## src/rtl/ifft_pkg.sv

```systemverilog
`default_nettype none
// ============================================================================
// Module      : ifft_pkg
// Description : Shared constants and types for the 8-point IFFT datapath and
//               its downstream serializer. The IFFT output width is built
//               from the same constants, so both sides always agree on the
//               word layout {x7,...,x0} with x0 in the least significant
//               byte.
// Contents    : SAMPLE_WIDTH, SAMPLES_PER_BEAT, IFFT_OUT_WIDTH,
//               sample_t, ifft_word_t, to_offset_binary()
// Revision    : 1.0 - initial release
// ============================================================================
package ifft_pkg;

    localparam int SAMPLE_WIDTH     = 8;
    localparam int SAMPLES_PER_BEAT = 8;
    localparam int IFFT_OUT_WIDTH   = SAMPLE_WIDTH * SAMPLES_PER_BEAT;

    typedef logic [SAMPLE_WIDTH-1:0]   sample_t;
    typedef logic [IFFT_OUT_WIDTH-1:0] ifft_word_t;

    // Two's complement -> offset binary: flipping the sign bit maps
    // -128 -> 0x00, 0 -> 0x80 and 127 -> 0xFF for an unsigned DAC.
    function automatic sample_t to_offset_binary(input sample_t s);
        return {~s[SAMPLE_WIDTH-1], s[SAMPLE_WIDTH-2:0]};
    endfunction

endpackage : ifft_pkg
`default_nettype wire

```

## src/rtl/axis_word_hold_reg.sv

```systemverilog
`default_nettype none
// ============================================================================
// Module      : axis_word_hold_reg
// Description : One-entry holding register with a valid flag. A load
//               captures i_data and sets valid; an unload clears valid.
//               Load wins over unload, so a same-cycle load+unload replaces
//               the entry and stays valid.
// Ports       : clk, rst      - clock, asynchronous active-high reset
//               i_load        - capture i_data into the entry
//               i_data        - word to capture
//               i_unload      - entry consumed this cycle
//               o_valid       - entry holds a word
//               o_data        - stored word
// Revision    : 1.0 - initial release
// ============================================================================
module axis_word_hold_reg #(
    parameter int WIDTH = 64
) (
    input  logic             clk,
    input  logic             rst,
    input  logic             i_load,
    input  logic [WIDTH-1:0] i_data,
    input  logic             i_unload,
    output logic             o_valid,
    output logic [WIDTH-1:0] o_data
);

    logic             r_valid;
    logic [WIDTH-1:0] r_data;

    always_ff @(posedge clk or posedge rst) begin
        if (rst) begin
            r_valid <= 1'b0;
            r_data  <= '0;
        end else if (i_load) begin
            r_valid <= 1'b1;
            r_data  <= i_data;
        end else if (i_unload) begin
            r_valid <= 1'b0;
        end
    end

    assign o_valid = r_valid;
    assign o_data  = r_data;

endmodule : axis_word_hold_reg
`default_nettype wire

```

## src/rtl/axis_ifft_sample_serializer.sv

```systemverilog
`default_nettype none
// ============================================================================
// Module      : axis_ifft_sample_serializer
// Description : Takes one 64-bit AXI-Stream word (eight signed 8-bit time
//               samples x0..x7 from the IFFT) and emits them as eight
//               byte-wide AXI-Stream beats, x0 first. tlast marks the final
//               sample of every FRAMES_PER_PACKET input words. A shift stage
//               plus a one-word hold stage let the output run at one sample
//               per cycle with no bubble between words.
// Config      : `define IFFT_SERIALIZER_OFFSET_BINARY_EN to emit samples in
//               offset binary (sign bit inverted) instead of two's
//               complement. Handshake and timing are identical either way.
// Ports       : s_axis_aclk    - single clock for both interfaces
//               s_axis_areset  - asynchronous active-high reset
//               s_axis_tvalid/tready/tdata - 64-bit input word stream
//               m_axis_tvalid/tready/tdata/tlast/tkeep - 8-bit sample stream
// Revision    : 1.0 - initial release
// ============================================================================
module axis_ifft_sample_serializer
    import ifft_pkg::*;
#(
    parameter int FRAMES_PER_PACKET = 16
) (
    input  logic                      s_axis_aclk,
    input  logic                      s_axis_areset,
    input  logic                      s_axis_tvalid,
    output logic                      s_axis_tready,
    input  logic [IFFT_OUT_WIDTH-1:0] s_axis_tdata,
    output logic                      m_axis_tvalid,
    input  logic                      m_axis_tready,
    output logic [SAMPLE_WIDTH-1:0]   m_axis_tdata,
    output logic                      m_axis_tlast,
    output logic                      m_axis_tkeep
);

    // ------------------------------------------------------------------
    // Local constants
    // ------------------------------------------------------------------
    localparam int c_IDX_W = (SAMPLES_PER_BEAT > 1) ? $clog2(SAMPLES_PER_BEAT) : 1;
    localparam int c_PKT_W = (FRAMES_PER_PACKET > 1) ? $clog2(FRAMES_PER_PACKET) : 1;

    localparam logic [c_IDX_W-1:0] c_IDX_LAST = c_IDX_W'(SAMPLES_PER_BEAT - 1);
    localparam logic [c_PKT_W-1:0] c_PKT_LAST = c_PKT_W'(FRAMES_PER_PACKET - 1);

    // ------------------------------------------------------------------
    // State
    // ------------------------------------------------------------------
    ifft_word_t           r_shift;
    logic                 r_shift_valid;
    logic [c_IDX_W-1:0]   r_idx;
    logic [c_PKT_W-1:0]   r_pkt_cnt;
    logic                 r_ready_en;

    logic                 w_hold_valid;
    ifft_word_t           w_hold_data;

    logic                 w_in_fire;
    logic                 w_out_fire;
    logic                 w_word_done;
    logic                 w_shift_free;
    logic                 w_hold_to_shift;
    logic                 w_in_to_shift;
    logic                 w_in_to_hold;

    sample_t              w_lane [SAMPLES_PER_BEAT];
    sample_t              w_sample;
    sample_t              w_sample_out;

    // ------------------------------------------------------------------
    // Handshakes and refill decisions
    // ------------------------------------------------------------------
    assign w_in_fire   = s_axis_tvalid & s_axis_tready;
    assign w_out_fire  = r_shift_valid & m_axis_tready;
    assign w_word_done = w_out_fire & (r_idx == c_IDX_LAST);

    // The shift stage can take a new word in the same cycle its last sample
    // leaves, which is what removes the bubble between consecutive words.
    assign w_shift_free    = ~r_shift_valid | w_word_done;
    assign w_hold_to_shift = w_shift_free & w_hold_valid;
    assign w_in_to_shift   = w_shift_free & ~w_hold_valid & w_in_fire;
    assign w_in_to_hold    = w_in_fire & ~w_in_to_shift;

    // Ready depends only on flops, never on m_axis_tready. r_ready_en keeps
    // it low while reset is asserted (the hold flag alone would read empty).
    assign s_axis_tready = r_ready_en & ~w_hold_valid;

    always_ff @(posedge s_axis_aclk or posedge s_axis_areset) begin
        if (s_axis_areset) begin
            r_ready_en <= 1'b0;
        end else begin
            r_ready_en <= 1'b1;
        end
    end

    // ------------------------------------------------------------------
    // Hold stage (next word)
    // ------------------------------------------------------------------
    axis_word_hold_reg #(
        .WIDTH    (IFFT_OUT_WIDTH)
    ) u_hold (
        .clk      (s_axis_aclk),
        .rst      (s_axis_areset),
        .i_load   (w_in_to_hold),
        .i_data   (s_axis_tdata),
        .i_unload (w_hold_to_shift),
        .o_valid  (w_hold_valid),
        .o_data   (w_hold_data)
    );

    // ------------------------------------------------------------------
    // Shift stage (current word)
    // ------------------------------------------------------------------
    always_ff @(posedge s_axis_aclk or posedge s_axis_areset) begin
        if (s_axis_areset) begin
            r_shift       <= '0;
            r_shift_valid <= 1'b0;
        end else if (w_hold_to_shift) begin
            r_shift       <= w_hold_data;
            r_shift_valid <= 1'b1;
        end else if (w_in_to_shift) begin
            r_shift       <= s_axis_tdata;
            r_shift_valid <= 1'b1;
        end else if (w_word_done) begin
            r_shift_valid <= 1'b0;
        end
    end

    // Sample index within the current word; wraps to 0 after the last lane.
    always_ff @(posedge s_axis_aclk or posedge s_axis_areset) begin
        if (s_axis_areset) begin
            r_idx <= '0;
        end else if (w_word_done) begin
            r_idx <= '0;
        end else if (w_out_fire) begin
            r_idx <= r_idx + c_IDX_W'(1);
        end
    end

    // Word count within the packet; advances once per completed word.
    always_ff @(posedge s_axis_aclk or posedge s_axis_areset) begin
        if (s_axis_areset) begin
            r_pkt_cnt <= '0;
        end else if (w_word_done) begin
            if (r_pkt_cnt == c_PKT_LAST) begin
                r_pkt_cnt <= '0;
            end else begin
                r_pkt_cnt <= r_pkt_cnt + c_PKT_W'(1);
            end
        end
    end

    // ------------------------------------------------------------------
    // Output mux
    // ------------------------------------------------------------------
    genvar gi;
    generate
        for (gi = 0; gi < SAMPLES_PER_BEAT; gi++) begin : g_lane
            assign w_lane[gi] = r_shift[gi*SAMPLE_WIDTH +: SAMPLE_WIDTH];
        end
    endgenerate

    assign w_sample = w_lane[r_idx];

`ifdef IFFT_SERIALIZER_OFFSET_BINARY_EN
    assign w_sample_out = to_offset_binary(w_sample);
`else
    assign w_sample_out = w_sample;
`endif

    // Data is forced to zero when no word is loaded so that the bus reads
    // 0 in reset in both number formats.
    assign m_axis_tvalid = r_shift_valid;
    assign m_axis_tdata  = r_shift_valid ? w_sample_out : '0;
    assign m_axis_tlast  = r_shift_valid & (r_idx == c_IDX_LAST) & (r_pkt_cnt == c_PKT_LAST);
    assign m_axis_tkeep  = 1'b1;

endmodule : axis_ifft_sample_serializer
`default_nettype wire

```

## config.mk

```make
export PLATFORM = ihp-sg13g2
export DESIGN_NAME = axis_ifft_sample_serializer
export DESIGN_NICKNAME = d
export VERILOG_FILES = /design/src/rtl/ifft_pkg.sv /design/src/rtl/axis_word_hold_reg.sv /design/src/rtl/axis_ifft_sample_serializer.sv
export SDC_FILE = /design/constraint.sdc
export NUM_CORES = 1
export LEC_CHECK = 0
export ABC_AREA = 1
export BUFFER_PORTS_ARGS = -buffer_cell sg13g2_buf_2
export CORE_MARGIN = 35
export CORE_UTILIZATION = 45
export CTS_BUF_LIST = sg13g2_buf_4 sg13g2_buf_8 sg13g2_buf_16
export DETAILED_ROUTE_END_ITERATION = 7
export PLACE_DENSITY_LB_ADDON = 0.08
export SETUP_SLACK_MARGIN = 0.1
export SYNTH_ARGS = -nofsm -noshare
export SYNTH_HDL_FRONTEND = slang
export SYNTH_SLANG_ARGS = --single-unit
```

## constraint.sdc

```tcl
create_clock -name s_axis_aclk -period 3.8 [get_ports s_axis_aclk]
set_input_delay 0.38 -clock s_axis_aclk [delete_from_list [all_inputs] [get_ports s_axis_aclk]]
set_output_delay 0.38 -clock s_axis_aclk [all_outputs]
set_load 0.01 [all_outputs]
```

After elaboration in Yosys (flattened, before gate mapping):

Index checks and enable logic that the tools add are counted.
W data, S select, Z words.

* word-level logic and storage cells: 45
* register bits: 138
* input port bits: 68
* output and inout bits: 12

* $add $sub $neg: 2
* muxes and demuxes: 14
* eq/ne operators: 2
* bitwise logic cells: 15
* order comparisons: 1
* reduce and logical (&&, ||, !) cells: 4

Operators with widths (count)
* $mux W64: 2
* $bmux W8 S3: 1
* $mux W8: 3
* $and A1 B1 Y1: 10
* $mux W3: 2
* $reduce_bool A2 Y1: 3
* $mux W1: 5
* $add A4 B1 Y4 const B: 1
* $eq A4 B4 Y1 const B: 1
* $ge A4 B4 Y1 const B: 1
* $mux W4: 1
* $not A3 Y4: 1
* $add A3 B1 Y3 const B: 1
* $eq A3 B3 Y1 const B: 1
* $not A1 Y1: 3
* $reduce_bool A3 Y1: 1
* $or A1 B1 Y1: 1

Longest topological paths before layout:

Gate-level depths: netlist of run 1.

* word-level depth: 8
* mapped depth: 11
* mapped depth without buffers: 8

Hierarchy:

A second synthesis of run 1 with hierarchy kept.

* cells, all modules: 910
* area, all modules: 14052.3 µm²

Modules (own cells, without submodules)
* axis_ifft_sample_serializer: cells an instance 634, sequential area each 3576.2 µm², times used 1, area each 8601.8 µm²
* axis_word_hold_reg: cells an instance 276, sequential area each 3184.3 µm², times used 1, area each 5450.5 µm²

Worst setup path after synthesis of run 1:

OpenSTA, ideal clock, no wires.

* path kind: flip-flop to output port
* start point: register r_idx[1]
* end point: output m_axis_tdata[1]
* cell stages (with the launch flop): 8
* data required time: 3420 ps
* slack: 2551 ps
* arrival: 869 ps
* buffers on the path: 2
* cells stage by stage: dfrbpq_1 buf_4 inv_2 nor2_2 buf_2 a21o_1 nor3_1 nor3_1

* longest elaborated chain between the ends: 5

Ends and longest elaborated chain
* from (decl): line axis_ifft_sample_serializer.sv:50 `logic [c_IDX_W-1:0] r_idx;`
* from (signal assigned): line axis_ifft_sample_serializer.sv:135 `r_idx <= r_idx + c_IDX_W'(1);`
* $not A3 Y4 (implied by the code): line axis_ifft_sample_serializer.sv:162 `assign w_sample = w_lane[r_idx];`
* $bmux W8 S3: line axis_ifft_sample_serializer.sv:162
* $mux W8 (implied by the code) (2 in series): line axis_ifft_sample_serializer.sv:162
* $mux W8: line axis_ifft_sample_serializer.sv:173 `assign m_axis_tdata = r_shift_valid ? w_sample_out : '0;`
* to (decl): line axis_ifft_sample_serializer.sv:31 `output logic [SAMPLE_WIDTH-1:0] m_axis_tdata,`

No other way between the ends. The select of a mux whose other input is x is not followed.

Worst setup path in the final report of run 1:

Ends and elaborated chain as after synthesis.

==> results.md, run 1 <==
| Step | Item | Value |
|:---|:---|:---|
| drt | Routed wire length | 26,900 um |
| clock tree | Clock Path Buffers | 3 |
| place | Placed instance area | 14,400 um2 |
| place | Final GP Congestion | 0.494 |
| pwr | Worst-case vdd ir drop | 13.6 mV |
| hold path | Worst hold path class | input pin to flip-flop |
| drt | WL Metal2 | 13,400 um |
| timing | Final hold slack | 0.201 ns |
| yosys | Top cells by count, synth | sg13g2_nand2_1, sg13g2_dfrbpq_1, sg13g2_inv_1 |
| yosys | Synthesized cell area | 13,900 um2 |
| setup path | Worst EP arrival | 1.82 ns |
| cells and area | Proportion of layout cells with a drive suffix above 1 | 20.2% |
| clock tree | TritonCTS clock tree | built |
| floorplan | Ports placed on the boundary | 80 |
| outcome | Status | finished with violations |
| place | Port bufs | 78 |
| timing | Max-slew violation total from the final report | 0 |
| drt | Post-route ant nets | 0 |
| floorplan | Std-Cell Rows | 45 |
| clock tree | Clock network latency to the later pin of the worst-skew pair | 0.37 ns |
| pwr | Power per cell area | 409 nW/um2 |
| floorplan | Vert. Die Dim | 246 um |
| timing | Final min period | 2.20 ns |
| clock tree | Clock root buffer | sg13g2_buf_8 |
| yosys | Share of the synthesized area in the top cell type | 48.6% |
| yosys | Top_reg_cell synth | sg13g2_dfrbpq_1 |
| yosys | Total of flip-flops plus latches after synthesis | 138 |
| floorplan | Initial Util | 46.6% |
| global routing | Total grt overflow | 0 |
| yosys | Leading cell types by total area after synthesis | sg13g2_dfrbpq_1, sg13g2_nand2_1, sg13g2_nor3_2, sg13g2_o21ai_1, sg13g2_nor2_1 |
| floorplan | Area of the placeable core | 29,900 um2 |
| yosys | Number of warnings reported in the yosys synthesis log | 1 |
| clock tree | Total setup buffers inserted after CTS | 0 |
| timing | Final hold viol count | 0 |
| drt | Average vias per placed instance | 5.48 |
| timing | Final worst-path cycle share | 57.9% |
| timing | Setup TNS | 0 ns |
| timing | Final setup viols | 0 |
| drt | Detailed-routing iteration count for the pre-antenna-repair pass | 4 |
| yosys | Cell with the most instances after synthesis | sg13g2_nand2_1 |
| floorplan | Die outline area | 60,500 um2 |
| global routing | Global-route wire length before repair | 41,600 um |
| place | HPWL after DPL | 21,200 um |
| yosys | Dominant cell type by area after synthesis | sg13g2_dfrbpq_1 |
| setup path | Start-to-end type of the worst setup path | flip-flop to output pin |
| timing | Unrepaired setup endpoints after global routing | false |
| clock tree | Number of sinks driven by the clock tree | 138 |
| yosys | Gate count after technology mapping | 930 |
| setup path | Kind of start point of the critical path | flip-flop |
| clock tree | Worst-path clk slew | 0.03 ns |
| pwr | Power Total | 6.51 mW |
| cells and area | Number of inserted diodes | 0 |
| global routing | GRT Overall Usage | 5.89% |
| cells and area | FILL cells | 1,729 |
| drt | Average wire length per cell after detail routing | 24.3 um |
| setup path | Data required time of the worst path | 3.42 ns |
| setup path | Highest fanout seen on the critical path | 8 |
| timing | Max Fclk | 455 MHz |
| drt | Routed vias | 6,076 |
| floorplan | Horizontal die dimension | 246 um |
| timing | Number of max-fanout violations in the final report | 1 |
| clock tree | Number of buffers created by CTS | 49 |
| global routing | Largest net degree at the start of global routing | 17 |
| job | Count of max-cap constraint violations | 0 |
| global routing | Number of global-route vias before repair | 6,474 |
| setup path | Capturing element type of the critical path | output pin |
| drt | Count of routing violations after the opening detailed-route iteration | 187 |
| timing | Clk_skew | 0.00576 ns |
| drt | Metal3 wire length | 13,100 um |
| yosys | Share of synthesized area occupied by flip-flops and latches | 48.6% |
| timing | Transition time of the tightest slew-check pin | 0.350 ns |
| pwr | Static leakage power | 963 nW |
| cells and area | Number of nets in the layout | 1,168 |
| outcome | Violations in the final reports | max-fanout violations |
| clock tree | Resize count post-CTS | 0 |
| floorplan | Number of tapcells | 0 |
| timing | Worst slew margin relative to its limit | 86.0% |
| drt | DRC violation count after routing | 0 |
| yosys | Distinct cell type count of the synthesized netlist | 24 |
| cells and area | Area grow syn2layout | 14.4% |
| drt | Detail Route Metal4 WL | 357 um |
| cells and area | Post-route cell area | 15,900 um2 |
| clock tree | Post-CTS Hold Buffers | 0 |
| global routing | Initial antenna violation count | 0 |
| yosys | Mean cell area of the mapped netlist | 15.0 um2 |
| clock tree | H-tree depth | 5 |
==> path summary, 6_finish.rpt <==
check,endpoint,slack [ns],cells after the start,startpoint
worst max-delay path,m_axis_tdata[1],1.60,9,r_idx[1]$_DFFE_PP0P_
worst min-delay path,u_hold.o_data[11]$_DFFE_PP0P_,0.20,3,s_axis_tdata[11]
worst max register to register,u_hold.o_data[38]$_DFFE_PP0P_,1.92,11,m_axis_tvalid$_DFFE_PP0P_
worst min register to register,u_hold.o_data[44]$_DFFE_PP0P_,0.29,2,u_hold.o_data[44]$_DFFE_PP0P_
max in group asynchronous,u_hold.o_data[40]$_DFFE_PP0P_,2.41,6,s_axis_areset
min in group asynchronous,r_idx[1]$_DFFE_PP0P_,0.38,2,s_axis_areset
==> sequential cells by signal (all words and copies together) (netlist names) <==
name and flops:
u_hold.o_data 64, r_idx 3, m_axis_tvalid 1, u_hold.o_valid 1, r_ready_en 1, r_pkt_cnt 4
r_shift 64
==> placed cells by master (no fill, tap or decap) <==
cell type	netlist	routed
sg13g2_nand2_2	29	29
sg13g2_nand2b_1	15	15
sg13g2_nor3_1	17	17
sg13g2_tiehi	1	2
sg13g2_nor3_2	61	61
sg13g2_nor2_2	4	4
sg13g2_nor2_1	77	77
sg13g2_a21oi_1	16	16
sg13g2_a22oi_1	3	3
sg13g2_nor2b_2	1	1
sg13g2_nand3_1	20	20
sg13g2_nor2b_1	10	10
sg13g2_inv_2	2	2
sg13g2_buf_1	10	99
sg13g2_buf_16	3	16
sg13g2_dfrbpq_1	138	138
sg13g2_buf_8	21	33
sg13g2_nand2_1	315	315
sg13g2_inv_1	84	94
sg13g2_xnor2_1	5	5
sg13g2_buf_2	14	78
sg13g2_o21ai_1	72	72
sg13g2_a21o_1	1	1
==> cell type report <==
type | instances | area (um2) | share of cell area, %
Multi-Input combinational cell | 646 | 5690 | 35.7
Timing Repair Buffer | 177 | 1430 | 8.96
Clock inverter | 10 | 54.4 | 0.342
Sequential cell | 138 | 6760 | 42.5
Tie cell | 2 | 14.5 | 0.0912
Inverter | 86 | 472 | 2.96
Clock buffer | 49 | 1500 | 9.45
==> logic make-up after synthesis <==
| group | after synthesis | synth area share [%] |
|---|---|---|
| and+or+nand+nor | 549 | 34.3 |
| xor gates and xnor gates | 5 | 0.521 |
| DFF | 138 | 48.6 |
| AOI/OAI and AO/OA | 92 | 6.06 |
| other | 1 | 0.0521 |
| buffers and inverters | 145 | 10.5 |
==> per-stage QoR <==
step / utilization, % / instances / setup slack [ns]
3_3_place_gp: 48.1 / 1049 / 1.81
5_1_grt: 53.3 / 1108 / 1.46
4_1_cts: 53.3 / 1108 / 1.60
3_5_place_dp: 48.1 / 1049 / 1.77
2_1_floorplan: - / 931 / 0.856
6_report: 53.3 / 1108 / 1.60
==> per-layer routing <==
metal / share of wire [%] / track usage [%]
Metal3: 49 / 10.5
Metal4: 1.3 / 0.105
Metal2: 50 / 13.2
Metal5: 0 / 0
==> worst max-delay path, cell delays in order (launching register included) <==
cell	delay [ns]
sg13g2_dfrbpq_1	0.23
sg13g2_buf_1	0.21
sg13g2_inv_2	0.06
sg13g2_nor2_2	0.15
sg13g2_buf_1	0.20
sg13g2_inv_1	0.10
sg13g2_nor2b_1	0.08
sg13g2_nor3_1	0.06
sg13g2_nor3_1	0.21
sg13g2_buf_2	0.15
==> where the power goes <==
group / total, mW / internal (mW) / switching [mW]
sequential: 3.04 / 2.82 / 0.227
clock: 1.79 / 1.25 / 0.532
combinational: 1.68 / 0.609 / 1.07
total: 6.51 / 4.68 / 1.83
Note: power is estimated with default switching activity, not from simulation.
==> inputs of run 2 (changes only) <==
==> constraint.sdc (replaced) <==
create_clock -name s_axis_aclk -period 2 [get_ports s_axis_aclk]
set_input_delay 0.2 -clock s_axis_aclk [delete_from_list [all_inputs] [get_ports s_axis_aclk]]
set_output_delay 0.2 -clock s_axis_aclk [all_outputs]
set_load 0.01 [all_outputs]
==> run 2 against run 1 <==
  * The flow still finishes with violations (max-fanout violations)
  * Die area did not move
  * Sequential share of layout area fell by 0.93 points
  * Sequential power is 91% higher
  * Routed wire length up 3.8%
  * Cell area rose by 2.2%
  * Combinational power rose by 96%
  * Critical path depth is 2 lower
  * Setup slack got worse by 1.3 ns
  * Largest power group unchanged
==> results.md, run 2 (synthesized netlist as in run 1, its figures left out) <==
| Step | Item | Value |
|:---|:---|:---|
| setup path | Highest fanout seen on the critical path | 7 |
| drt | DRC violation count after routing | 0 |
| job | Count of max-cap constraint violations | 0 |
| global routing | GRT Overall Usage | 6.09% |
| timing | Number of max-fanout violations in the final report | 1 |
| timing | Unrepaired setup endpoints after global routing | false |
| setup path | Slack of the worst reg-to-reg path | 0.51 ns |
| cells and area | Number of inserted diodes | 0 |
| timing | Final hold viol count | 0 |
| setup path | Start-to-end type of the worst setup path | flip-flop to output pin |
| timing | Worst slew margin relative to its limit | 89.9% |
| cells and area | Post-route cell area | 16,300 um2 |
| global routing | Initial antenna violation count | 0 |
| clock tree | Clock Path Buffers | 3 |
| clock tree | Clock network latency to the later pin of the worst-skew pair | 0.37 ns |
| floorplan | Initial Util | 46.6% |
| pwr | Power per cell area | 768 nW/um2 |
| timing | Final hold slack | 0.0221 ns |
| pwr | Static leakage power | 935 nW |
| global routing | Number of global-route vias before repair | 6,734 |
| setup path | Kind of start point of the critical path | flip-flop |
| cells and area | Final Non-Filler Cells | 1,136 |
| drt | Routed wire length | 27,900 um |
| drt | Routed vias | 6,125 |
| timing | Max-slew violation total from the final report | 0 |
| floorplan | Std-Cell Rows | 45 |
| drt | Detailed-routing iteration count for the pre-antenna-repair pass | 6 |
| floorplan | Number of tapcells | 0 |
| cells and area | Area grow syn2layout | 16.9% |
| place | Dpl ws | 0.499 ns |
| drt | Average wire length per cell after detail routing | 24.6 um |
| timing | Final worst-path cycle share | 86.7% |
| floorplan | Vert. Die Dim | 246 um |
| timing | Final WS setup | 0.266 ns |
| cells and area | Number of nets in the layout | 1,196 |
| drt | WL Metal2 | 14,100 um |
| place | Instance count after placement with tap cells included | 1,069 |
| floorplan | Die outline area | 60,500 um2 |
| timing | Setup TNS | 0 ns |
| setup path | Data required time of the worst path | 1.80 ns |
| drt | Post-route ant nets | 0 |
| setup path | Capturing element type of the critical path | output pin |
| floorplan | Area of the placeable core | 29,900 um2 |
| pwr | Power Total | 12.5 mW |
| outcome | Status | finished with violations |
| setup path | Worst EP arrival | 1.53 ns |
| timing | Max Fclk | 577 MHz |
| clock tree | TritonCTS clock tree | built |
| floorplan | Ports placed on the boundary | 80 |
| drt | Detail Route Metal4 WL | 165 um |
| floorplan | Horizontal die dimension | 246 um |
| cells and area | Share of the core filled with cells | 54.5% |
| timing | Final setup viols | 0 |
| timing | Transition time of the tightest slew-check pin | 0.254 ns |
| place | Port bufs | 78 |
| cells and area | Top library cells by usage in the layout, fill and taps aside | sg13g2_nand2_1, sg13g2_dfrbpq_1, sg13g2_buf_1 |
| drt | Metal3 wire length | 13,700 um |
| global routing | Largest net degree at the start of global routing | 17 |
| cells and area | Most common cell after layout, fill and taps aside | sg13g2_nand2_1 |
| hold path | Worst hold path class | input pin to flip-flop |
| pwr | Worst-case vdd ir drop | 17.7 mV |
| clock tree | Clock root buffer | sg13g2_buf_8 |
| timing | Final min period | 1.73 ns |
| timing | Clk_skew | 0.00581 ns |
| setup path | R2r worst-path depth | 8 |
| outcome | Violations in the final reports | max-fanout violations |
| clock tree | Number of buffers created by CTS | 49 |
| clock tree | Number of sinks driven by the clock tree | 138 |
| global routing | Total grt overflow | 0 |
| clock tree | Worst-path clk slew | 0.02 ns |
| place | HPWL after DPL | 22,100 um |
| global routing | Global-route wire length before repair | 43,100 um |
| place | Placed instance area | 14,600 um2 |
| clock tree | H-tree depth | 5 |
| hold path | Worst Hold Path Cells | 3 |
| drt | Average vias per placed instance | 5.39 |
| place | Final GP Congestion | 0.496 |
| cells and area | Proportion of layout cells with a drive suffix above 1 | 21.3% |
| drt | Count of routing violations after the opening detailed-route iteration | 210 |
==> run 2: cell types whose count changed in the layout (fill, tap and decap cells not counted) <==
cell                  delta
sg13g2_inv_1             -1
sg13g2_buf_4             +1
sg13g2_buf_1             +3
sg13g2_buf_2            +13
sg13g2_inv_2             +1
sg13g2_buf_8             +3
sg13g2_dlygate4sd3_1     +8
==> run 2: path summary, 6_finish.rpt <==
path,startpoint,endpoint
setup / recovery,r_idx[0]$_DFFE_PP0P_,m_axis_tdata[0]
hold / removal,s_axis_tdata[14],u_hold.o_data[14]$_DFFE_PP0P_
setup reg to reg,r_idx[0]$_DFFE_PP0P_,r_shift[33]$_DFFE_PP0P_
hold reg to reg,r_pkt_cnt[3]$_DFFE_PP0P_,r_pkt_cnt[3]$_DFFE_PP0P_
max in group asynchronous,s_axis_areset,u_hold.o_data[15]$_DFFE_PP0P_
min in group asynchronous,s_axis_areset,u_hold.o_data[26]$_DFFE_PP0P_
==> run 2: area by class of cell <==
cell class,count,area (um2)
Tie cell,2,14.5
Sequential cell,138,6760
Clock buffer,49,1500
Inverter,86,474
Multi-Input combinational cell,646,5690
Clock inverter,10,54.4
Timing Repair Buffer,205,1780
Fill cell,1772,13600
==> run 2: critical path, stage by stage (launching register included) <==
cell,delay (ns)
sg13g2_dfrbpq_1,0.25
sg13g2_nand2_2,0.15
sg13g2_inv_1,0.15
sg13g2_buf_2,0.16
sg13g2_a22oi_1,0.10
sg13g2_nand3_1,0.06
sg13g2_nor2b_1,0.17
sg13g2_buf_2,0.13
==> run 2: layer usage <==
layer / GRT usage, % / part of all wire [%] / vias up
Metal1: - / - / 3417
Metal2: 13.5 / 50 / 2681
Metal3: 11.1 / 49 / 27
Metal4: 0 / 0.59 / 0
Metal5: 0 / 0 / -
==> run 2: repair_timing <==
action,4_1_cts,5_1_grt
hold buffers,6,2
hold endpoints to repair,6,2
setup buffers,0,0
gates resized for setup,0,1
endpoints found under the setup margin,0,1
==> run 2: where the power goes <==
group / switching, mW / internal [mW]
combinational: 2.07 / 1.23
clock: 1.01 / 2.38
sequential: 0.443 / 5.35
